`src/rtl/decode.sv`:
```
// Decode stage of the five-stage RV32I pipeline. Drives the register-file
// read addresses straight from the fetched instruction. Decodes the
// instruction into ALU controls, memory/system strobes and an immediate.
// Registers the result, with the sampled operands, into the decode/execute
// pipeline register.
module decode #(
  parameter int XLEN = 32
) (
  input  logic            clk,
  input  logic            reset,
  input  logic            stall,
  input  logic            invalidate,
  input  logic [XLEN-1:0] pc_in,
  input  logic [XLEN-1:0] next_pc_in,
  input  logic [XLEN-1:0] instr_in,
  input  logic            valid_in,
  output logic [4:0]      rs1_address,
  output logic [4:0]      rs2_address,
  output logic            uses_rs1,
  output logic            uses_rs2,
  input  logic [XLEN-1:0] rs1_data_in,
  input  logic [XLEN-1:0] rs2_data_in,
  output logic [XLEN-1:0] pc_out,
  output logic [XLEN-1:0] next_pc_out,
  output logic [XLEN-1:0] rs1_data_out,
  output logic [XLEN-1:0] rs2_data_out,
  output logic [4:0]      rd_address_out,
  output logic [XLEN-1:0] imm_out,
  output logic [3:0]      alu_function_out,
  output logic            alu_sel_a_out,
  output logic            alu_sel_b_out,
  output logic            branch_out,
  output logic            jump_out,
  output logic            load_out,
  output logic            store_out,
  output logic [2:0]      funct3_out,
  output logic            csr_out,
  output logic            ecall_out,
  output logic            ebreak_out,
  output logic            mret_out,
  output logic            illegal_out,
  output logic            valid_out
);

  localparam logic [6:0] OP_LUI    = 7'h37;
  localparam logic [6:0] OP_AUIPC  = 7'h17;
  localparam logic [6:0] OP_JAL    = 7'h6f;
  localparam logic [6:0] OP_JALR   = 7'h67;
  localparam logic [6:0] OP_BRANCH = 7'h63;
  localparam logic [6:0] OP_LOAD   = 7'h03;
  localparam logic [6:0] OP_STORE  = 7'h23;
  localparam logic [6:0] OP_IMM    = 7'h13;
  localparam logic [6:0] OP_REG    = 7'h33;
  localparam logic [6:0] OP_FENCE  = 7'h0f;
  localparam logic [6:0] OP_SYSTEM = 7'h73;

  localparam logic [3:0] ALU_ADD  = 4'd0;
  localparam logic [3:0] ALU_SUB  = 4'd1;
  localparam logic [3:0] ALU_SLL  = 4'd2;
  localparam logic [3:0] ALU_SLT  = 4'd3;
  localparam logic [3:0] ALU_SLTU = 4'd4;
  localparam logic [3:0] ALU_XOR  = 4'd5;
  localparam logic [3:0] ALU_SRL  = 4'd6;
  localparam logic [3:0] ALU_SRA  = 4'd7;
  localparam logic [3:0] ALU_OR   = 4'd8;
  localparam logic [3:0] ALU_AND  = 4'd9;

  logic [6:0] opcode;
  logic [2:0] funct3;
  logic [6:0] funct7;
  assign opcode = instr_in[6:0];
  assign funct3 = instr_in[14:12];
  assign funct7 = instr_in[31:25];

  logic [31:0] imm_d;
  logic [3:0]  aluFunction_d;
  logic        selA_d, selB_d;
  logic        branch_d, jump_d, load_d, store_d;
  logic        csr_d, ecall_d, ebreak_d, mret_d, illegal_d;
  logic        writesRd, readsRs1, readsRs2, isLui;
  logic [4:0]  rdAddress_d;
  logic        live;

  logic [31:0] pc_q, nextPc_q, rs1Data_q, rs2Data_q, imm_q;
  logic [4:0]  rdAddress_q;
  logic [3:0]  aluFunction_q;
  logic [2:0]  funct3_q;
  logic        selA_q, selB_q, branch_q, jump_q, load_q, store_q;
  logic        csr_q, ecall_q, ebreak_q, mret_q, illegal_q, valid_q;

  // funct3 selects the ALU operation for OP/OP-IMM; alt picks SUB/SRA.
  function automatic logic [3:0] aluFromFunct3(input logic [2:0] f3, input logic alt);
    case (f3)
      3'd0:    return alt ? ALU_SUB : ALU_ADD;
      3'd1:    return ALU_SLL;
      3'd2:    return ALU_SLT;
      3'd3:    return ALU_SLTU;
      3'd4:    return ALU_XOR;
      3'd5:    return alt ? ALU_SRA : ALU_SRL;
      3'd6:    return ALU_OR;
      default: return ALU_AND;
    endcase
  endfunction

  // Decode the opcode into controls and immediate; an illegal encoding
  // clears every strobe and register use so only illegal survives.
  always_comb begin
    imm_d         = '0;
    aluFunction_d = ALU_ADD;
    selA_d        = 1'b0;
    selB_d        = 1'b0;
    branch_d      = 1'b0;
    jump_d        = 1'b0;
    load_d        = 1'b0;
    store_d       = 1'b0;
    csr_d         = 1'b0;
    ecall_d       = 1'b0;
    ebreak_d      = 1'b0;
    mret_d        = 1'b0;
    illegal_d     = 1'b0;
    writesRd      = 1'b0;
    readsRs1      = 1'b0;
    readsRs2      = 1'b0;
    isLui         = 1'b0;
    if (instr_in[1:0] != 2'b11) begin
      illegal_d = 1'b1;
    end else begin
      case (opcode)
        OP_LUI: begin
          isLui    = 1'b1;
          imm_d    = {instr_in[31:12], 12'b0};
          selB_d   = 1'b1;
          writesRd = 1'b1;
        end
        OP_AUIPC: begin
          imm_d    = {instr_in[31:12], 12'b0};
          selA_d   = 1'b1;
          selB_d   = 1'b1;
          writesRd = 1'b1;
        end
        OP_JAL: begin
          imm_d    = {{12{instr_in[31]}}, instr_in[19:12], instr_in[20], instr_in[30:21], 1'b0};
          selA_d   = 1'b1;
          selB_d   = 1'b1;
          jump_d   = 1'b1;
          writesRd = 1'b1;
        end
        OP_JALR: begin
          imm_d    = {{20{instr_in[31]}}, instr_in[31:20]};
          selB_d   = 1'b1;
          jump_d   = 1'b1;
          writesRd = 1'b1;
          readsRs1 = 1'b1;
        end
        OP_BRANCH: begin
          imm_d         = {{20{instr_in[31]}}, instr_in[7], instr_in[30:25], instr_in[11:8], 1'b0};
          aluFunction_d = ALU_SUB;
          readsRs1      = 1'b1;
          readsRs2      = 1'b1;
          if (funct3 == 3'd2 || funct3 == 3'd3) illegal_d = 1'b1;
          else                                  branch_d  = 1'b1;
        end
        OP_LOAD: begin
          imm_d    = {{20{instr_in[31]}}, instr_in[31:20]};
          selB_d   = 1'b1;
          writesRd = 1'b1;
          readsRs1 = 1'b1;
          if (funct3 == 3'd3 || funct3 == 3'd6 || funct3 == 3'd7) illegal_d = 1'b1;
          else                                                    load_d    = 1'b1;
        end
        OP_STORE: begin
          imm_d    = {{20{instr_in[31]}}, instr_in[31:25], instr_in[11:7]};
          selB_d   = 1'b1;
          readsRs1 = 1'b1;
          readsRs2 = 1'b1;
          if (funct3 >= 3'd3) illegal_d = 1'b1;
          else                store_d   = 1'b1;
        end
        OP_IMM: begin
          imm_d         = {{20{instr_in[31]}}, instr_in[31:20]};
          selB_d        = 1'b1;
          writesRd      = 1'b1;
          readsRs1      = 1'b1;
          aluFunction_d = aluFromFunct3(funct3, (funct3 == 3'd5) && funct7[5]);
          if (funct3 == 3'd1 && funct7 != 7'h00) illegal_d = 1'b1;
          if (funct3 == 3'd5 && funct7 != 7'h00 && funct7 != 7'h20) illegal_d = 1'b1;
        end
        OP_REG: begin
          writesRd = 1'b1;
          readsRs1 = 1'b1;
          readsRs2 = 1'b1;
          if (funct7 == 7'h00 ||
              (funct7 == 7'h20 && (funct3 == 3'd0 || funct3 == 3'd5)))
            aluFunction_d = aluFromFunct3(funct3, funct7[5]);
          else
            illegal_d = 1'b1;
        end
        OP_FENCE: begin
        end
        OP_SYSTEM: begin
          imm_d = {{20{instr_in[31]}}, instr_in[31:20]};
          if (funct3 == 3'd0) begin
            if (instr_in == 32'h00000073)      ecall_d   = 1'b1;
            else if (instr_in == 32'h00100073) ebreak_d  = 1'b1;
            else if (instr_in == 32'h30200073) mret_d    = 1'b1;
            else                               illegal_d = 1'b1;
          end else if (funct3 == 3'd4) begin
            illegal_d = 1'b1;
          end else begin
            csr_d    = 1'b1;
            writesRd = 1'b1;
            readsRs1 = ~funct3[2];
          end
        end
        default: illegal_d = 1'b1;
      endcase
    end
    if (illegal_d) begin
      branch_d = 1'b0;
      jump_d   = 1'b0;
      load_d   = 1'b0;
      store_d  = 1'b0;
      csr_d    = 1'b0;
      ecall_d  = 1'b0;
      ebreak_d = 1'b0;
      mret_d   = 1'b0;
      writesRd = 1'b0;
      readsRs1 = 1'b0;
      readsRs2 = 1'b0;
    end
  end

  assign rdAddress_d = writesRd ? instr_in[11:7] : 5'd0;
  assign rs1_address = isLui ? 5'd0 : instr_in[19:15];
  assign rs2_address = instr_in[24:20];
  assign uses_rs1    = valid_in & readsRs1;
  assign uses_rs2    = valid_in & readsRs2;
  assign live        = valid_in & ~invalidate;

  // Decode/execute register: hold on stall, otherwise capture and squash
  // the control strobes when the incoming slot is empty or flushed.
  always_ff @(posedge clk or posedge reset) begin
    if (reset) begin
      pc_q          <= '0;
      nextPc_q      <= '0;
      rs1Data_q     <= '0;
      rs2Data_q     <= '0;
      imm_q         <= '0;
      rdAddress_q   <= '0;
      aluFunction_q <= '0;
      funct3_q      <= '0;
      selA_q        <= 1'b0;
      selB_q        <= 1'b0;
      branch_q      <= 1'b0;
      jump_q        <= 1'b0;
      load_q        <= 1'b0;
      store_q       <= 1'b0;
      csr_q         <= 1'b0;
      ecall_q       <= 1'b0;
      ebreak_q      <= 1'b0;
      mret_q        <= 1'b0;
      illegal_q     <= 1'b0;
      valid_q       <= 1'b0;
    end else if (!stall) begin
      pc_q          <= pc_in;
      nextPc_q      <= next_pc_in;
      rs1Data_q     <= rs1_data_in;
      rs2Data_q     <= rs2_data_in;
      imm_q         <= imm_d;
      aluFunction_q <= aluFunction_d;
      funct3_q      <= funct3;
      selA_q        <= selA_d;
      selB_q        <= selB_d;
      rdAddress_q   <= live ? rdAddress_d : 5'd0;
      branch_q      <= live & branch_d;
      jump_q        <= live & jump_d;
      load_q        <= live & load_d;
      store_q       <= live & store_d;
      csr_q         <= live & csr_d;
      ecall_q       <= live & ecall_d;
      ebreak_q      <= live & ebreak_d;
      mret_q        <= live & mret_d;
      illegal_q     <= live & illegal_d;
      valid_q       <= live;
    end
  end

  assign pc_out           = pc_q;
  assign next_pc_out      = nextPc_q;
  assign rs1_data_out     = rs1Data_q;
  assign rs2_data_out     = rs2Data_q;
  assign imm_out          = imm_q;
  assign rd_address_out   = rdAddress_q;
  assign alu_function_out = aluFunction_q;
  assign alu_sel_a_out    = selA_q;
  assign alu_sel_b_out    = selB_q;
  assign funct3_out       = funct3_q;
  assign branch_out       = branch_q;
  assign jump_out         = jump_q;
  assign load_out         = load_q;
  assign store_out        = store_q;
  assign csr_out          = csr_q;
  assign ecall_out        = ecall_q;
  assign ebreak_out       = ebreak_q;
  assign mret_out         = mret_q;
  assign illegal_out      = illegal_q;
  assign valid_out        = valid_q;

endmodule

```
`config.mk`:
```
export PLATFORM = ihp-sg13g2
export DESIGN_NAME = decode
export DESIGN_NICKNAME = d
export VERILOG_FILES = /design/src/rtl/decode.sv
export SDC_FILE = /design/constraint.sdc
export NUM_CORES = 1
export LEC_CHECK = 0
export BUFFER_PORTS_ARGS = -buffer_cell sg13g2_buf_2
export CORE_MARGIN = 18
export CORE_UTILIZATION = 31
export CTS_CLUSTER_SIZE = 7
export DETAILED_ROUTE_END_ITERATION = 12
export GPL_TIMING_DRIVEN = 0
export SLEW_MARGIN = 20
export SYNTH_ARGS = -nofsm -noshare
export SYNTH_HDL_FRONTEND = slang
export SYNTH_SLANG_ARGS = --single-unit
```
`constraint.sdc`:
```
create_clock -name clk -period 4.84 [get_ports clk]
set_input_delay 0.726 -clock clk [delete_from_list [all_inputs] [get_ports clk]]
set_output_delay 0.726 -clock clk [all_outputs]
set_load 0.01 [all_outputs]
```
`ihp-sg13g2_excerpts/config.mk`:
```
# Excerpt of ihp-sg13g2/config.mk
# The design's config.mk overrides what is set with ?=.
export DONT_USE_CELLS += \
sg13g2_lgcp_1 \
sg13g2_sighold \
sg13g2_slgcp_1 \
sg13g2_dfrbp_2
export IO_PLACER_V ?= Metal2
export IO_PLACER_H ?= Metal3
export MIN_ROUTING_LAYER    ?= Metal2
export MAX_ROUTING_LAYER    ?= Metal5
```
`ihp-sg13g2_excerpts/tech.lef`:
```
# Excerpt of ihp-sg13g2/lef/sg13g2_tech.lef
LAYER Metal1
  TYPE ROUTING ;
  DIRECTION HORIZONTAL ;
  PITCH 0.42 ;
  WIDTH 0.16 ;
END Metal1
LAYER Metal2
  TYPE ROUTING ;
  DIRECTION VERTICAL ;
  PITCH 0.48 ;
  WIDTH 0.20 ;
END Metal2
LAYER Metal3
  TYPE ROUTING ;
  DIRECTION HORIZONTAL ;
  PITCH 0.42 ;
  WIDTH 0.20 ;
END Metal3
LAYER Metal4
  TYPE ROUTING ;
  DIRECTION VERTICAL ;
  PITCH 0.48 ;
  WIDTH 0.20 ;
END Metal4
LAYER Metal5
  TYPE ROUTING ;
  DIRECTION HORIZONTAL ;
  PITCH 0.42 ;
  WIDTH 0.20 ;
END Metal5
# Excerpt of ihp-sg13g2/lef/sg13g2_stdcell.lef
SITE CoreSite
  CLASS CORE ;
  SIZE 0.48 BY 3.78 ;
END CoreSite
```
`ihp-sg13g2_excerpts/setRC.tcl`:
```
# Excerpt of ihp-sg13g2/setRC.tcl
# Resistance in kohm and capacitance in pF, per um of wire. Final timing uses extracted values instead.
set_layer_rc -layer Metal2 -resistance 2.53519E-03 -capacitance 1.69121E-04
set_layer_rc -layer Metal3 -resistance 1.54329E-03 -capacitance 1.82832E-04
set_layer_rc -layer Metal4 -resistance 6.31424E-04 -capacitance 1.66454E-04
set_layer_rc -layer Metal5 -resistance 6.84051E-04 -capacitance 8.57431E-05
set_wire_rc -signal -resistance 2.07259E-03 -capacitance 1.73072E-04
set_wire_rc -clock -resistance 2.48603E-03 -capacitance 1.44812E-04
```
`ihp-sg13g2_excerpts/cells.lib`:
```
/* Parts of the Liberty data used for synthesis and timing (excerpt, values as in the source).
   Cells: for some kinds of gate, the type with the most instances after synthesis of the first run.
   It also covers part of the worst setup path after synthesis of the first run. Some of that path's
   arcs have their delay table, with only the index points near the path's slews and loads. Of an
   arc's conditions, only those that set its delay on the path are kept. Further tables are
   examples, with their first few index points only. Everything else is left out. */
/* ihp-sg13g2/lib/sg13g2_stdcell_typ_1p20V_25C.lib */
library (sg13g2_stdcell_typ_1p20V_25C) {
  delay_model : table_lookup;
  capacitive_load_unit (1,pf);
  leakage_power_unit : "1pW";
  time_unit : "1ns";
  voltage_unit : "1V";
  nom_temperature : 25;
  nom_voltage : 1.2;
  operating_conditions (sg13g2_stdcell_typ_1p20V_25C) {
    process : 1;
    temperature : 25;
    voltage : 1.2;
  }
  power_lut_template (POWER_7x7ds1) {
    variable_1 : input_transition_time;
    variable_2 : total_output_net_capacitance;
  }
  lu_table_template (TIMING_DELAY_7x7ds1) {
    variable_1 : input_net_transition;
    variable_2 : total_output_net_capacitance;
  }
  power_lut_template (passive_POWER_7x1ds1) {
    variable_1 : input_transition_time;
  }
  cell (sg13g2_a221oi_1) {
    area : 14.5152;
    pin (Y) {
      direction : "output";
      function : "!((A1*A2)+(B1*B2)+C1)";
      timing () {
        related_pin : "A2";
        timing_sense : negative_unate;
        timing_type : combinational;
        when : "(A1 * B1 * !B2 * !C1)";
        cell_rise (TIMING_DELAY_7x7ds1) {
          index_1 ("0.0186, 0.0966, 0.174");
          index_2 ("0.001, 0.0234");
          values ( \
            "0.118621, 0.318279", \
            "0.148888, 0.349803", \
            "0.16945, 0.373222" \
          );
        }
      }
    }
    pin (A1) {
      direction : "input";
      capacitance : 0.00296655;
    }
    pin (A2) {
      direction : "input";
      capacitance : 0.00300247;
    }
    pin (B1) {
      direction : "input";
      capacitance : 0.00292453;
    }
    pin (B2) {
      direction : "input";
      capacitance : 0.00302059;
    }
    pin (C1) {
      direction : "input";
      capacitance : 0.0028559;
    }
  }
  cell (sg13g2_and2_1) {
    area : 9.072;
    pin (X) {
      direction : "output";
      function : "(A*B)";
      timing () {
        related_pin : "A";
        timing_sense : positive_unate;
        timing_type : combinational;
        cell_rise (TIMING_DELAY_7x7ds1) {
          index_1 ("0.0966, 0.174");
          index_2 ("0.001, 0.0234");
          values ( \
            "0.0984872, 0.168245", \
            "0.119611, 0.190195" \
          );
        }
      }
    }
    pin (A) {
      direction : "input";
      capacitance : 0.00254256;
    }
    pin (B) {
      direction : "input";
      capacitance : 0.00253612;
    }
  }
  cell (sg13g2_and3_1) {
    area : 12.7008;
    pin (X) {
      direction : "output";
      function : "(A*B*C)";
      timing () {
        related_pin : "B";
        timing_sense : positive_unate;
        timing_type : combinational;
        cell_rise (TIMING_DELAY_7x7ds1) {
          index_1 ("0.0186, 0.0966");
          index_2 ("0.001, 0.0234, 0.039");
          values ( \
            "0.0991048, 0.174572, 0.218677", \
            "0.129781, 0.205969, 0.250111" \
          );
        }
      }
    }
    pin (A) {
      direction : "input";
      capacitance : 0.00253572;
    }
    pin (B) {
      direction : "input";
      capacitance : 0.00251441;
    }
    pin (C) {
      direction : "input";
      capacitance : 0.00252248;
    }
  }
  cell (sg13g2_dfrbpq_1) {
    area : 48.9888;
    cell_leakage_power : 510.516;
    pin (Q) {
      direction : "output";
      function : "IQ";
    }
    pin (CLK) {
      direction : "input";
      capacitance : 0.00276968;
      internal_power () {
        rise_power (passive_POWER_7x1ds1) {
          index_1 ("0.0186, 0.0966");
          values ( \
            "0.0110468, 0.0106605" \
          );
        }
      }
    }
    pin (D) {
      direction : "input";
      capacitance : 0.00141962;
    }
    pin (RESET_B) {
      direction : "input";
      capacitance : 0.00508666;
    }
    ff (IQ,IQN) {
      clear : "RESET_B'";
      clocked_on : "CLK";
      next_state : "D";
    }
  }
  cell (sg13g2_mux2_1) {
    area : 18.144;
    cell_leakage_power : 246.339;
    pin (X) {
      direction : "output";
      function : "(!S*A0)+(S*A1)";
      internal_power () {
        related_pin : "S";
        rise_power (POWER_7x7ds1) {
          index_1 ("0.0186, 0.0966, 0.174");
          index_2 ("0.001, 0.0234, 0.039");
          values ( \
            "0.00907677, 0.00945737, 0.00948487", \
            "0.00898543, 0.00934673, 0.00940513", \
            "0.00895423, 0.00924473, 0.00930633" \
          );
        }
      }
    }
    pin (A0) {
      direction : "input";
      capacitance : 0.00278055;
    }
    pin (A1) {
      direction : "input";
      capacitance : 0.00288461;
    }
    pin (S) {
      direction : "input";
      capacitance : 0.00505031;
    }
  }
  cell (sg13g2_nand2_1) {
    area : 7.2576;
    cell_leakage_power : 81.2456;
    pin (Y) {
      direction : "output";
      function : "!(A*B)";
    }
    pin (A) {
      direction : "input";
      capacitance : 0.00288593;
    }
    pin (B) {
      direction : "input";
      capacitance : 0.00297812;
    }
  }
  cell (sg13g2_nand3_1) {
    area : 9.072;
    pin (Y) {
      direction : "output";
      function : "!(A*B*C)";
      timing () {
        related_pin : "C";
        timing_sense : negative_unate;
        timing_type : combinational;
        cell_fall (TIMING_DELAY_7x7ds1) {
          index_1 ("0.0966, 0.174, 0.3294");
          index_2 ("0.001, 0.0234");
          values ( \
            "0.0828929, 0.223763", \
            "0.099889, 0.250183", \
            "0.123249, 0.295429" \
          );
        }
      }
    }
    pin (A) {
      direction : "input";
      capacitance : 0.00287977;
    }
    pin (B) {
      direction : "input";
      capacitance : 0.00300949;
    }
    pin (C) {
      direction : "input";
      capacitance : 0.00297917;
    }
  }
  cell (sg13g2_nor4_1) {
    area : 10.8864;
    pin (Y) {
      direction : "output";
      function : "!(A+B+C+D)";
      timing () {
        related_pin : "A";
        timing_sense : negative_unate;
        timing_type : combinational;
        cell_rise (TIMING_DELAY_7x7ds1) {
          index_1 ("0.0186, 0.0966, 0.174");
          index_2 ("0.001, 0.0234");
          values ( \
            "0.11587, 0.382602", \
            "0.141161, 0.408673", \
            "0.158012, 0.427982" \
          );
        }
      }
    }
    pin (A) {
      direction : "input";
      capacitance : 0.00298675;
    }
    pin (B) {
      direction : "input";
      capacitance : 0.003003;
    }
    pin (C) {
      direction : "input";
      capacitance : 0.00297233;
    }
    pin (D) {
      direction : "input";
      capacitance : 0.00283259;
    }
  }
  cell (sg13g2_or3_1) {
    area : 12.7008;
    pin (X) {
      direction : "output";
      function : "(A+B+C)";
      timing () {
        related_pin : "A";
        timing_sense : positive_unate;
        timing_type : combinational;
        cell_fall (TIMING_DELAY_7x7ds1) {
          index_1 ("0.0186, 0.0966");
          index_2 ("0.001, 0.0234");
          values ( \
            "0.132965, 0.207909", \
            "0.159973, 0.235072" \
          );
        }
      }
    }
    pin (A) {
      direction : "input";
      capacitance : 0.00259423;
    }
    pin (B) {
      direction : "input";
      capacitance : 0.00252763;
    }
    pin (C) {
      direction : "input";
      capacitance : 0.00240308;
    }
  }
}
```
### Word-level counts from Yosys, hierarchy flattened

Cells that the tools add are included.

| storage, ports and cells | value |
|---|---|
| flip-flop bits (word level) | 184 |
| bits in latches | 0 |
| RAM bits | 0 |
| bits in read-only memories | 0 |
| input bits | 165 |
| output and inout bits | 196 |
| logic and storage cells | 163 |
| memories | 0 |

| operators by class | value |
|---|---|
| $add $sub $neg | 0 |
| multiply operators | 0 |
| div/mod/pow operators | 0 |
| $lt $le $gt $ge | 1 |
| equality and inequality tests | 24 |
| shift operators | 0 |
| muxes and demuxes | 82 |
| bitwise logic cells | 14 |
| reduce and logical (&&, ||, !) cells | 22 |

Operators by type and width:

| cell | number |
|---|---|
| $pmux W32 S5 | 1 |
| $mux W1 | 69 |
| $pmux W4 S7 | 2 |
| $eq A32 B21 Y1 const B | 1 |
| $eq A32 B30 Y1 const B | 1 |
| $eq A32 B7 Y1 const B | 1 |
| $mux W32 | 1 |
| $eq A7 B6 Y1 const B | 4 |
| $eq A7 B7 Y1 const B | 4 |
| $mux W5 | 3 |
| $eq A7 B5 Y1 const B | 2 |
| $reduce_or A7 Y1 | 2 |
| $and A1 B1 Y1 | 12 |
| $eq A3 B3 Y1 const B | 4 |
| $pmux W4 S3 | 1 |
| $mux W4 | 2 |
| $eq A7 B2 Y1 const B | 1 |
| $eq A7 B4 Y1 const B | 1 |
| $logic_not A7 Y1 | 1 |
| $ne A7 B6 Y1 const B | 1 |
| $pmux W1 S7 | 1 |
| $reduce_bool A7 Y1 | 1 |
| $eq A3 B2 Y1 const B | 2 |
| $reduce_or A2 Y1 | 3 |
| 12 further kinds | 22 |

### Logic depth before layout (Yosys ltp)

Gate-level depths: netlist of the first run.

| logic depth | value |
|---|---|
| depth in word-level cells | 10 |
| depth in mapped cells | 9 |
| mapped depth without buffers | 6 |

### Least setup slack after synthesis of the first run

Ideal clock, no wire load.

| timing path | value |
|---|---|
| path kind | input -> output |
| start | input instr_in[15] |
| end | output uses_rs1 |
| arrival | 1581 ps |
| data required time | 4114 ps |
| slack | 2533 ps |
| stages | 6 |
| buffers on the path | 0 |
| cells stage by stage | nor4_1 > nand3_1 > or3_1 > a221oi_1 > and2_1 > and3_1 |

| on the way | value |
|---|---|
| word-level cells in the longest chain between the ends | 9 |
| elaborated cells between the ends (all ways) | 11 |
| classes of those cells | eq/ne (3); mux (7); bitwise (1) |

RTL lines:

| element | RTL line | source |
|---|---|---|
| start, declared | 15 | `input logic [XLEN-1:0] instr_in,` |
| $eq A32 B30 Y1 | 205 | `else if (instr_in == 32'h30200073) mret_d = 1'b1;` |
| $mux W1 | 205 |  |
| $mux W1 | 204 | `else if (instr_in == 32'h00100073) ebreak_d = 1'b1;` |
| $mux W1 (*) | 203 | `if (instr_in == 32'h00000073) ecall_d = 1'b1;` |
| $mux W1 (*) | 202 | `if (funct3 == 3'd0) begin` |
| $pmux W1 S7 (*) | 128 | `case (opcode)` |
| $mux W1 (*) | 125 | `if (instr_in[1:0] != 2'b11) begin` |
| $mux W1 (*) | 218 | `if (illegal_d) begin` |
| $and A1 B1 Y1 (*) | 236 | `assign uses_rs1 = valid_in & readsRs1;` |
| end, declared | 19 | `output logic uses_rs1,` |

Every way passes the cells marked *; elsewhere a longest branch is shown, timed or not.

### Worst setup path in the final report of the first run

| timing path | value |
|---|---|
| start | input instr_in[4] |
| end | output uses_rs1 |

| on the way | value |
|---|---|
| word-level cells in the longest chain between the ends | 9 |
| elaborated cells between the ends (all ways) | 26 |
| classes of those cells | eq/ne (14); mux (9); bitwise (1); reduce/logical (2) |

RTL lines:

| element | RTL line |
|---|---|
| $eq A32 B30 Y1 | 205 |
| $mux W1 | 205 |
| $mux W1 | 204 |
| $mux W1 | 203 |
| $mux W1 | 202 |
| $pmux W1 S7 | 128 |
| $mux W1 | 125 |
| $mux W1 (*) | 218 |
| $and A1 B1 Y1 (*) | 236 |

Marked as above.

### The excerpt's cells in the synthesized netlist of the first run

Instances and area:

| cell type | number | area of all instances (sq um) |
|---|---|---|
| dfrbpq_1 | 184 | 9013.9 |
| mux2_1 | 134 | 2431.3 |
| nand2_1 | 42 | 304.8 |
| nand3_1 | 10 | 90.7 |
| a221oi_1 | 9 | 130.6 |
| nor4_1 | 7 | 76.2 |
| and2_1 | 7 | 63.5 |
| and3_1 | 3 | 38.1 |
| or3_1 | 2 | 25.4 |
| other types (24) | 222 | 2107.6 |
| all cells | 620 | 14282.2 |

### Worst setup path after synthesis of the first run, arc by arc

Ideal clock, no wire load.

| launch | value |
|---|---|
| path kind | input -> output |
| arrival at the input port | 0.7260 ns |

Arcs:

| cell type | arc | transitions | input slew (ns) | load capacitance (pF) | cell delay (ns) |
|---|---|---|---|---|---|
| nor4_1 | A to Y | fall to rise | 0.0000 | 0.0031 | 0.1348 |
| nand3_1 | C to Y | rise to fall | 0.1145 | 0.0056 | 0.1165 |
| or3_1 | A to X | fall to fall | 0.0800 | 0.0030 | 0.1608 |
| a221oi_1 | A2 to Y | fall to rise | 0.0344 | 0.0056 | 0.1663 |
| and2_1 | A to X | rise to rise | 0.1401 | 0.0086 | 0.1343 |
| and3_1 | B to X | rise to rise | 0.0516 | 0.0100 | 0.1425 |

| at the end point | value |
|---|---|
| arrival | 1.5812 ns |
| data required time | 4.1140 ns |
| slack | 2.5328 ns |

==> run metrics, run 1 <==
# rows=56; clk_skew=0 ns; post-route non-filler standard cell count=1102; CP Capture Type=output pin; grt total ovfl=0; global-route wire length before repair=56.75 mm; critical path class=in -> out; Final min period=2.854 ns; Wirelength per Cell=36.95 um; final core occ=0.4317; failing checks=max-fanout violations; starting density of the core=0.3152; share of layout cells above drive strength 1=0.3911; Layout Nets=1261; CTS root buffer=buf_8; 1st-iter DRT viols=297; first-pass detailed-route iteration total=4; Slew @ Worst Pin=0.3252 ns; routed wire length=40.72 mm; All-Layer GR Usage=0.08193; number of CTS-inserted buffers=49; Fillers=2691; largest stage delay on the critical path=0.19 ns; Syn-to-layout area delta=36.97%; worst min path class=reg -> reg; most frequent cells in the layout=361 x buf_2, 184 x dfrbpq_1, 134 x mux2_1; diodes inserted=0; status=finished, violations left; I/O pin cnt=361; peak supply drop=2.472 mV; mean post-synth cell area=23.04 um2; Die X=250.7 um; data required time of the worst path=4.11 ns; Tapcells=0; Fin. Hold Viols=0; die area=62830 um2; crit path launch type=input pin; global placer's final weighted congestion=0.5557; Primary FF master, synth=dfrbpq_1; # H-tree levels=5; Setup Buffers After CTS=0; FF+latch area=9014 um2; Netlist cell types=33; synthesized cell area=14280 um2; CTS tree=built; initial antenna violation count=0; share of the clock period used by the worst path=0.5897; Fmax achieved=350.3 MHz; Syn Nets=785; PortBufs=357; flops & latches, synth=184; Max-Cap Viols=0; core footprint=45320 um2; Cells after Synth=620; worst-path fanout max=8; hold buffers post-CTS=0; Cells after DPL=1045; worst-case clock buffer depth=3; WP data arrival=2.13 ns; vias in the first global route=7155; max-fanout violation count=1; sequential share of the synthesized area=0.6311; worst-path cell chain=buf_2 -> buf_4 -> buf_1 -> nand2b_1 -> nand2_1 -> a22oi_1 -> buf_8 -> buf_1 -> nand3_1 -> and2_1 -> and3_1 -> buf_2; Residual DRC=0; unrepaired setup endpoints after global routing=no; Yosys warning count=1; Slew Limit Fails=0; worst slew margin relative to its limit=0.8703; Final setup viols=0; area occupied by multi-input gates=4567 um2; DR vias/cell=5.989; later-pin clock latency in the skew report=0.37 ns; Slowest-stage cell, CP=buf_1; Setup TNS=0 ns; post-DP HPWL=33.09 mm; DRT antenna net count=0; commonest non-fill, non-tap cell in the layout=buf_2; die height=250.7 um; largest net degree at the start of global routing=17; post-cts sizing count=0; P_leak=1755 nW; CTS clk-pin slew, worst paths=0.03 ns; PD cells=207.5 nW/um2; via count=6600; Clock Sinks=184
[state kept, by name (all words and copies together) (netlist names)]
name / count
valid_out: 1
ebreak_out: 1
store_out: 1
alu_sel_b_out: 1
pc_out: 32
imm_out: 32
ecall_out: 1
rs1_data_out: 32
rd_address_out: 5
funct3_out: 3
jump_out: 1
csr_out: 1
rs2_data_out: 32
alu_sel_a_out: 1
alu_function_out: 4
branch_out: 1
mret_out: 1
load_out: 1
illegal_out: 1
next_pc_out: 32
[worst max-delay path: cells and delay by family]
| kind | cells | cell delay (ns) |
|---|---|---|
| buffers and inverters | 6 | 0.73 |
| AND/OR/NAND/NOR | 5 | 0.56 |
| AO/OA/AOI/OAI | 1 | 0.12 |
[per-layer routing]
layer   GRT usage  vias up  part of all wire  routed length, um
Metal2     0.1957     3200              0.51              20810
Metal3     0.1354      121              0.46              18840
Metal4   0.002637        0             0.026               1072
Metal1          -     3279                 -                  -
Metal5          0        -                 0                  0
[synth_stat cells, types with 3 or more instances]
cell type / instances / share of area
o21ai_1: 37 / 0.024
mux2_1: 134 / 0.17
and3_1: 3 / 0.0027
a21o_1: 12 / 0.011
dfrbpq_1: 184 / 0.63
a21oi_1: 13 / 0.0083
and2_1: 7 / 0.0044
a22oi_1: 19 / 0.014
nor2_1: 17 / 0.0086
a221oi_1: 9 / 0.0091
inv_1: 37 / 0.014
nor4_1: 7 / 0.0053
nor2b_1: 8 / 0.0051
buf_2: 4 / 0.0025
nor3_1: 6 / 0.0038
nand2_1: 42 / 0.021
buf_1: 26 / 0.013
buf_8: 8 / 0.013
nand3_1: 10 / 0.0064
nand2b_1: 12 / 0.0076
buf_4: 6 / 0.0061
nand4_1: 3 / 0.0023
[area by class of cell]
class	count	area share
clock inverter	8	0.002226
timing repair buffer	425	0.1908
buffer	44	0.02560
multi-input combinational	355	0.2334
sequential	184	0.4608
clock buffer	49	0.07689
inverter	37	0.01029
[stage by stage]
step / area [um2] / hold WS, ns / total power (W) / worst slack (ns)
floorplan: 14280 / 0.2913 / 0.002399 / 0.7826
global placement: 17520 / 0.2786 / 0.002597 / -0.5445
detailed placement: 18020 / 0.2807 / 0.002587 / 1.985
CTS: 19560 / 0.2902 / 0.004086 / 1.988
global route: 19560 / 0.3042 / 0.004184 / 1.865
finish: 19560 / 0.2869 / 0.004059 / 1.986
[cells by family (layout without fill, tap and decap cells)]
logic type	count (synthesis)	after routing	share of synthesized area
mux	134	134	0.1702
xor+xnor	1	1	0.001016
flops	184	184	0.6311
simple gates	129	129	0.08143
compound gates	91	91	0.06703
buf+inv	81	563	0.04916
[report_power, final]
part	total, W	internal [W]	switching, W
combinational	0.000365	0.000190	0.000175
clock	0.00149	0.000986	0.000502
sequential	0.00220	0.00217	0.0000375
total	0.00406	0.00334	0.000715
[worst paths after layout]
check,start,end,slack (ns),depth (start not counted)
setup / recovery,instr_in[4],uses_rs1,1.99,12
hold / removal,imm_out[8],imm_out[8],0.29,2
setup reg to reg,imm_out[13],imm_out[13],4.33,2
hold reg to reg,imm_out[8],imm_out[8],0.29,2
max in group asynchronous,reset,next_pc_out[19],3.17,7
min in group asynchronous,reset,rs2_data_out[22],0.88,4
No activity file was read; power rests on OpenSTA's default activity.
==> inputs of run 2 (changes only) <==
- ABC_AREA: default -> 1
- clock period: 4.84 -> 2.7 ns (I/O delays scaled with it)
==> run 2 against run 1 <==
The run still ends with max-fanout violations unresolved; clock power grew 79%; worst hold slack lost 0.062 ns; routed wire length grew 1.0%.
==> run metrics, run 2 <==
Tapcells=0 (unchanged); number of CTS-inserted buffers=49 (unchanged); Commonest cells post-synth=184 x dfrbpq_1, 129 x mux2_1, 71 x nand2_1, 54 x inv_1, 45 x nor2_1; status=finished, violations left; share of the clock period used by the worst path=0.7714; I/O pin cnt=361 (unchanged); area share of the largest cell type after synthesis=0.6306 (about the same); Max-Cap Viols=0 (unchanged); grt total ovfl=0 (unchanged); Final min period=2.083 ns; 1st-iter DRT viols=217 (-27%); top-count cell post-synth=dfrbpq_1; WL Metal2=20.63 mm (-0.87%); die area=62870 um2 (about the same); global placer's final weighted congestion=0.5508 (-0.88%); worst-path fanout max=7 (-1); worst slew margin relative to its limit=0.8902 (+0.01993); All-Layer GR Usage=0.08270 (+0.0007769); synth top area cells=dfrbpq_1 63%, mux2_1 16%, nand2_1 3.6%, nor2_1 2.3%, inv_1 2.1%; Power, Total=0.007269 W (+79%); Fillers=2711 (+0.74%); P_leak=1756 nW (about the same); Primary FF master, synth=dfrbpq_1; Synth area leader=dfrbpq_1; Fin. Hold Viols=0 (unchanged); Metal3 Routed Length=20.16 mm (+7.0%); vias in the first global route=7127 (-0.39%); most frequent cells in the layout=359 x buf_2, 184 x dfrbpq_1, 129 x mux2_1; share of layout cells above drive strength 1=0.3807 (-0.01041); PD cells=373.1 nW/um2 (+80%); peak supply drop=4.132 mV (+67%); Metal4 WL=355 um (-67%); CTS clk-pin slew, worst paths=0.03 ns (about the same); crit path launch type=input pin; Slew @ Worst Pin=0.2752 ns (-0.04997 ns); Syn Nets=836 (+6.5%); Layout Nets=1299 (+3.0%); synthesized cell area=14300 um2 (about the same); # rows=56 (unchanged); DRT antenna net count=0 (unchanged); diodes inserted=0 (unchanged); Die X=250.7 um (about the same); post-DP HPWL=33.65 mm (+1.7%); later-pin clock latency in the skew report=0.36 ns (about the same); post-cts sizing count=0 (unchanged); # H-tree levels=5 (unchanged); Clock Sinks=184 (unchanged); worst min path class=in -> reg; data required time of the worst path=2.30 ns (-1.81 ns); unrepaired setup endpoints after global routing=no; critical path class=in -> out; Wirelength per Cell=36.10 um (-2.3%); global-route wire length before repair=56.95 mm (+0.36%); DR vias/cell=5.707 (-4.7%); Syn-to-layout area delta=36.27%; Cells after Synth=671 (+8.2%); WP data arrival=1.68 ns (-0.45 ns); flops & latches, synth=184 (unchanged); Netlist cell types=27 (-18%); failing checks=max-fanout violations; Slew Limit Fails=0 (unchanged); PortBufs=356 (-0.28%); CP Capture Type=output pin; core footprint=45320 um2 (unchanged); Yosys warning count=1 (unchanged); initial antenna violation count=0 (unchanged); mean post-synth cell area=21.31 um2 (-7.5%); worst-case clock buffer depth=3 (unchanged); die height=250.7 um (about the same); Fmax achieved=480.1 MHz; largest net degree at the start of global routing=17 (unchanged); sequential share of the synthesized area=0.6306 (about the same); Final setup viols=0 (unchanged); routed wire length=41.15 mm (+1.0%); Residual DRC=0 (unchanged); first-pass detailed-route iteration total=4 (unchanged); via count=6506 (-1.4%); max-fanout violation count=1 (unchanged); post-route non-filler standard cell count=1140 (+3.4%); clk_skew=0 ns (unchanged); CTS root buffer=buf_8; hold buffers post-CTS=0 (unchanged); starting density of the core=0.3155 (about the same); commonest non-fill, non-tap cell in the layout=buf_2; CTS tree=built; Setup Buffers After CTS=0 (unchanged); Cells after DPL=1083 (+3.6%)
run 2: where the power goes:
part / switching, W / total (W) / internal (W)
sequential: 0.0000668 / 0.00395 / 0.00389
clock: 0.000896 / 0.00267 / 0.00177
combinational: 0.000321 / 0.000649 / 0.000328
total: 0.00128 / 0.00727 / 0.00598
run 2: worst max-delay path: stages:
cell     delay (ns)
buf_2          0.08
nor2_1         0.06
nand2_1        0.12
nor2_1         0.15
inv_1          0.10
nor3_2         0.10
nand3_1        0.18
nand2_2        0.13
nand3_1        0.13
a21oi_1        0.11
buf_2          0.11
run 2: area by class of cell:
class	instances	area [um2]	area share
buffer	39	328.4	0.01686
clock buffer	49	1504	0.07721
inverter	59	335.7	0.01723
timing repair buffer	412	3636	0.1866
multi-input combinational	389	4619	0.2371
clock inverter	8	43.55	0.002235
sequential	184	9014	0.4627
run 2: per-layer routing:
metal	vias to the layer above	share of wire	GRT usage
Metal5	-	0	0
Metal2	3084	0.50	0.1892
Metal3	81	0.49	0.1454
Metal4	0	0.0086	0
Metal1	3341	-	-
run 2: final timing paths:
path	start	endpoint	slack (ns)	cells past startpoint
max in group asynchronous	reset	rs2_data_out[31]	1.14	7
max	instr_in[28]	uses_rs1	0.62	11
max reg2reg	imm_out[20]	imm_out[20]	2.26	2
min	rs1_data_in[23]	rs1_data_out[23]	0.23	2
min reg2reg	jump_out	jump_out	0.29	2
min in group asynchronous	reset	pc_out[8]	0.60	4
run 2: cells by family (layout without fill, tap and decap cells):
family / count (synthesis) / after routing / share of synthesized area
DFF: 184 / 184 / 0.6306
AOI/OAI and AO/OA: 78 / 78 / 0.05400
and+or+nand+nor: 182 / 182 / 0.1054
muxes: 129 / 129 / 0.1637
buffers and inverters: 98 / 567 / 0.04633
run 2: per-stage QoR:
step	setup slack (ns)	TNS (ns)	instance area (um2)	hold slack [ns]	utilization
after detailed placement	0.6403	0	17930	0.2805	0.3957
final	0.6173	0	19480	0.2250	0.4299
after global routing	0.4726	0	19480	0.1940	0.4299
after CTS	0.6323	0	19480	0.1972	0.4299
after floorplan	0.4992	0	14300	0.2939	-
after global placement	-0.2627	-36.64	17530	0.2796	0.3868
==> inputs of run 3 (changes only) <==
- ABC_AREA: 1 -> 0
- clock period: 2.7 -> 1.9 ns (I/O delays scaled with it)
==> run 3 against run 2 <==
The run still ends with max-fanout violations unresolved; die area hardly changed; setup slack worse by 0.50 ns; highest routed layer unchanged; core utilization grew 0.23 points; non-clock buffer count increased by 18; critical endpoint is now uses_rs2; clock-buffer cell count unchanged.
==> run metrics, run 3 (synthesis results as in run 1) <==
routed wire length=40.22 mm (-2.3%); worst hold stages=3 (+1); global-route wire length before repair=56.62 mm (-0.58%); PortBufs=357 (+0.28%); DR vias/cell=5.925 (+3.8%); core footprint=45320 um2 (unchanged); Slew @ Worst Pin=0.2987 ns (+0.02350 ns); crit path from=instr_in[2]; P_leak=1752 nW (-0.25%); DRT antenna net count=0 (unchanged); Slowest-stage cell, CP=buf_1; worst slew margin relative to its limit=0.8809 (-0.009370); WP data arrival=1.50 ns (-0.18 ns); Tapcells=0 (unchanged); P_sw=0.001821 W (+42%); All-Layer GR Usage=0.08174 (-0.0009613); Setup TNS=0 ns (unchanged); worst slack at placement=-0.1211 ns (-0.7614 ns); Max-Cap Viols=0 (unchanged); Die X=250.7 um (about the same); final worst setup slack=0.1154 ns (-0.5018 ns); share of the clock period used by the worst path=0.9392; P_int=0.008515 W (+42%); largest net degree at the start of global routing=17 (unchanged); post-route non-filler standard cell count=1102 (-3.3%); Final min period=1.785 ns; Slew Limit Fails=0 (unchanged); HP Start=instr_in[27]; sequential power share=0.543 (about the same); worst-case clock buffer depth=3 (unchanged); 1st-iter DRT viols=378 (+74%); diodes inserted=0 (unchanged); Critical R2R Launch=alu_function_out[0]; most frequent cells in the layout=361 x buf_2, 184 x dfrbpq_1, 134 x mux2_1; max-fanout violation count=1 (unchanged); die height=250.7 um (about the same); Cells after DPL=1045 (-3.5%); unrepaired setup endpoints after global routing=no; global placer's final weighted congestion=0.5544 (+0.65%); I/O pin cnt=361 (unchanged); initial antenna violation count=0 (unchanged); CTS root buffer=buf_8; failing checks=max-fanout violations; share of layout cells above drive strength 1=0.3947 (+0.01404); clk_skew=0 ns (unchanged); CTS clk-pin slew, worst paths=0.03 ns (about the same); Wirelength per Cell=36.50 um (+1.1%); via count=6529 (+0.35%); data required time of the worst path=1.62 ns (-0.68 ns); largest stage delay on the critical path=0.16 ns (-0.02 ns); final core occ=0.4322 (+0.002282); Layout Nets=1261 (-2.9%); Comb power frac=0.090 (about the same); Fmax achieved=560.4 MHz; status=finished, violations left; Final setup viols=0 (unchanged); critical path class=in -> out; post-DP HPWL=32.78 mm (-2.6%); grt total ovfl=0 (unchanged); later-pin clock latency in the skew report=0.37 ns (about the same); PD cells=527.8 nW/um2 (+41%); Fin. Hold Viols=0 (unchanged); # H-tree levels=5 (unchanged); first-pass detailed-route iteration total=4 (unchanged); Syn-to-layout area delta=37.12%; worst min path class=in -> reg; clock power share=0.367 (about the same); CTS tree=built; worst-path fanout max=8 (+1); switching share of power=0.1762 (-0.0004424); die area=62830 um2 (about the same); most frequent CP cell=buf_4; Clock Sinks=184 (unchanged); crit path launch type=input pin; number of CTS-inserted buffers=49 (unchanged); worst-path cell chain=buf_4 -> buf_1 -> or2_1 -> nand2_1 -> a22oi_1 -> buf_8 -> buf_4 -> nand3_1 -> and2_2 -> and3_1 -> buf_2; r2r worst-path depth=2 (unchanged); Residual DRC=0 (unchanged); CP Capture Type=output pin; Power, Total=0.01034 W (+42%); # rows=56 (unchanged); commonest non-fill, non-tap cell in the layout=buf_2; hold buffers post-CTS=0 (unchanged); vias in the first global route=7096 (-0.43%); peak supply drop=5.441 mV (+32%); starting density of the core=0.3152 (about the same)
==> run 3: changes by cell type in the layout (fill, tap and decap cells not counted), sizes merged, moves of 8 or more <==
| cell | before | now |
|---|---|---|
| nand2b | 3 | 12 |
| nand2 | 76 | 43 |
| nor2 | 53 | 18 |
| o21ai | 28 | 37 |
| nor4 | 0 | 9 |
| nor2b | 17 | 8 |
| buf | 500 | 518 |
| a221oi | 1 | 9 |
| a22oi | 27 | 19 |
| inv | 67 | 45 |
| a21o | 3 | 12 |
==> run 3: power groups by stage <==
| stage | logic, W | clock network (W) | registers [W] |
|---|---|---|---|
| 2_1_floorplan | 0.000353 | 0 | 0.00571 |
| 3_3_place_gp | 0.000890 | 0 | 0.00566 |
| 3_5_place_dp | 0.000935 | 0 | 0.00565 |
| 4_1_cts | 0.000938 | 0.00385 | 0.00562 |
| 5_1_grt | 0.00100 | 0.00401 | 0.00564 |
| 6_report | 0.000928 | 0.00380 | 0.00561 |
==> run 3: layout make-up <==
type                    instances  area [um2]
inverters                      37       206.8
plain buffers                  44       500.8
repair buffers                425        3747
clock buffers                  49        1504
multi-input cells             355        4569
flip-flops and latches        184        9014
clock inverters                 8       43.55
fillers                      2687       25730
==> run 3: worst paths after layout <==
check,to,slack (ns)
setup / recovery,uses_rs2,0.12
hold / removal,imm_out[27],0.1
min in group asynchronous,mret_out,0.47
setup reg to reg,alu_function_out[0],1.38
hold reg to reg,rd_address_out[1],0.29
max in group asynchronous,next_pc_out[16],0.76
==> run 3: worst max-delay path: cells and delay by family <==
family	cells	cell delay (ns)
simple gates	5	0.55
buf+inv	5	0.54
compound gates	1	0.13
==> run 3: metrics by stage <==
stage | cell area (um2) | hold slack (ns)
after CTS | 19570 | 0.04434
final | 19580 | 0.09991
after detailed placement | 18020 | 0.2812
after floorplan | 14290 | 0.2913
after global placement | 17530 | 0.2773
after global routing | 19580 | 0.05696
==> run 3: what timing repair did <==
action                     CTS  global route
setup endpoints to repair    2             2
gates resized for setup      1             4
setup buffers                0             0
pin swaps                    0             1
==> run 3: layer usage <==
metal	track usage	wire length, um	up-vias
Metal3	0.1320	18180	139
Metal1	-	-	3268
Metal5	0	0	-
Metal4	0.002429	1263	0
Metal2	0.1995	20780	3122
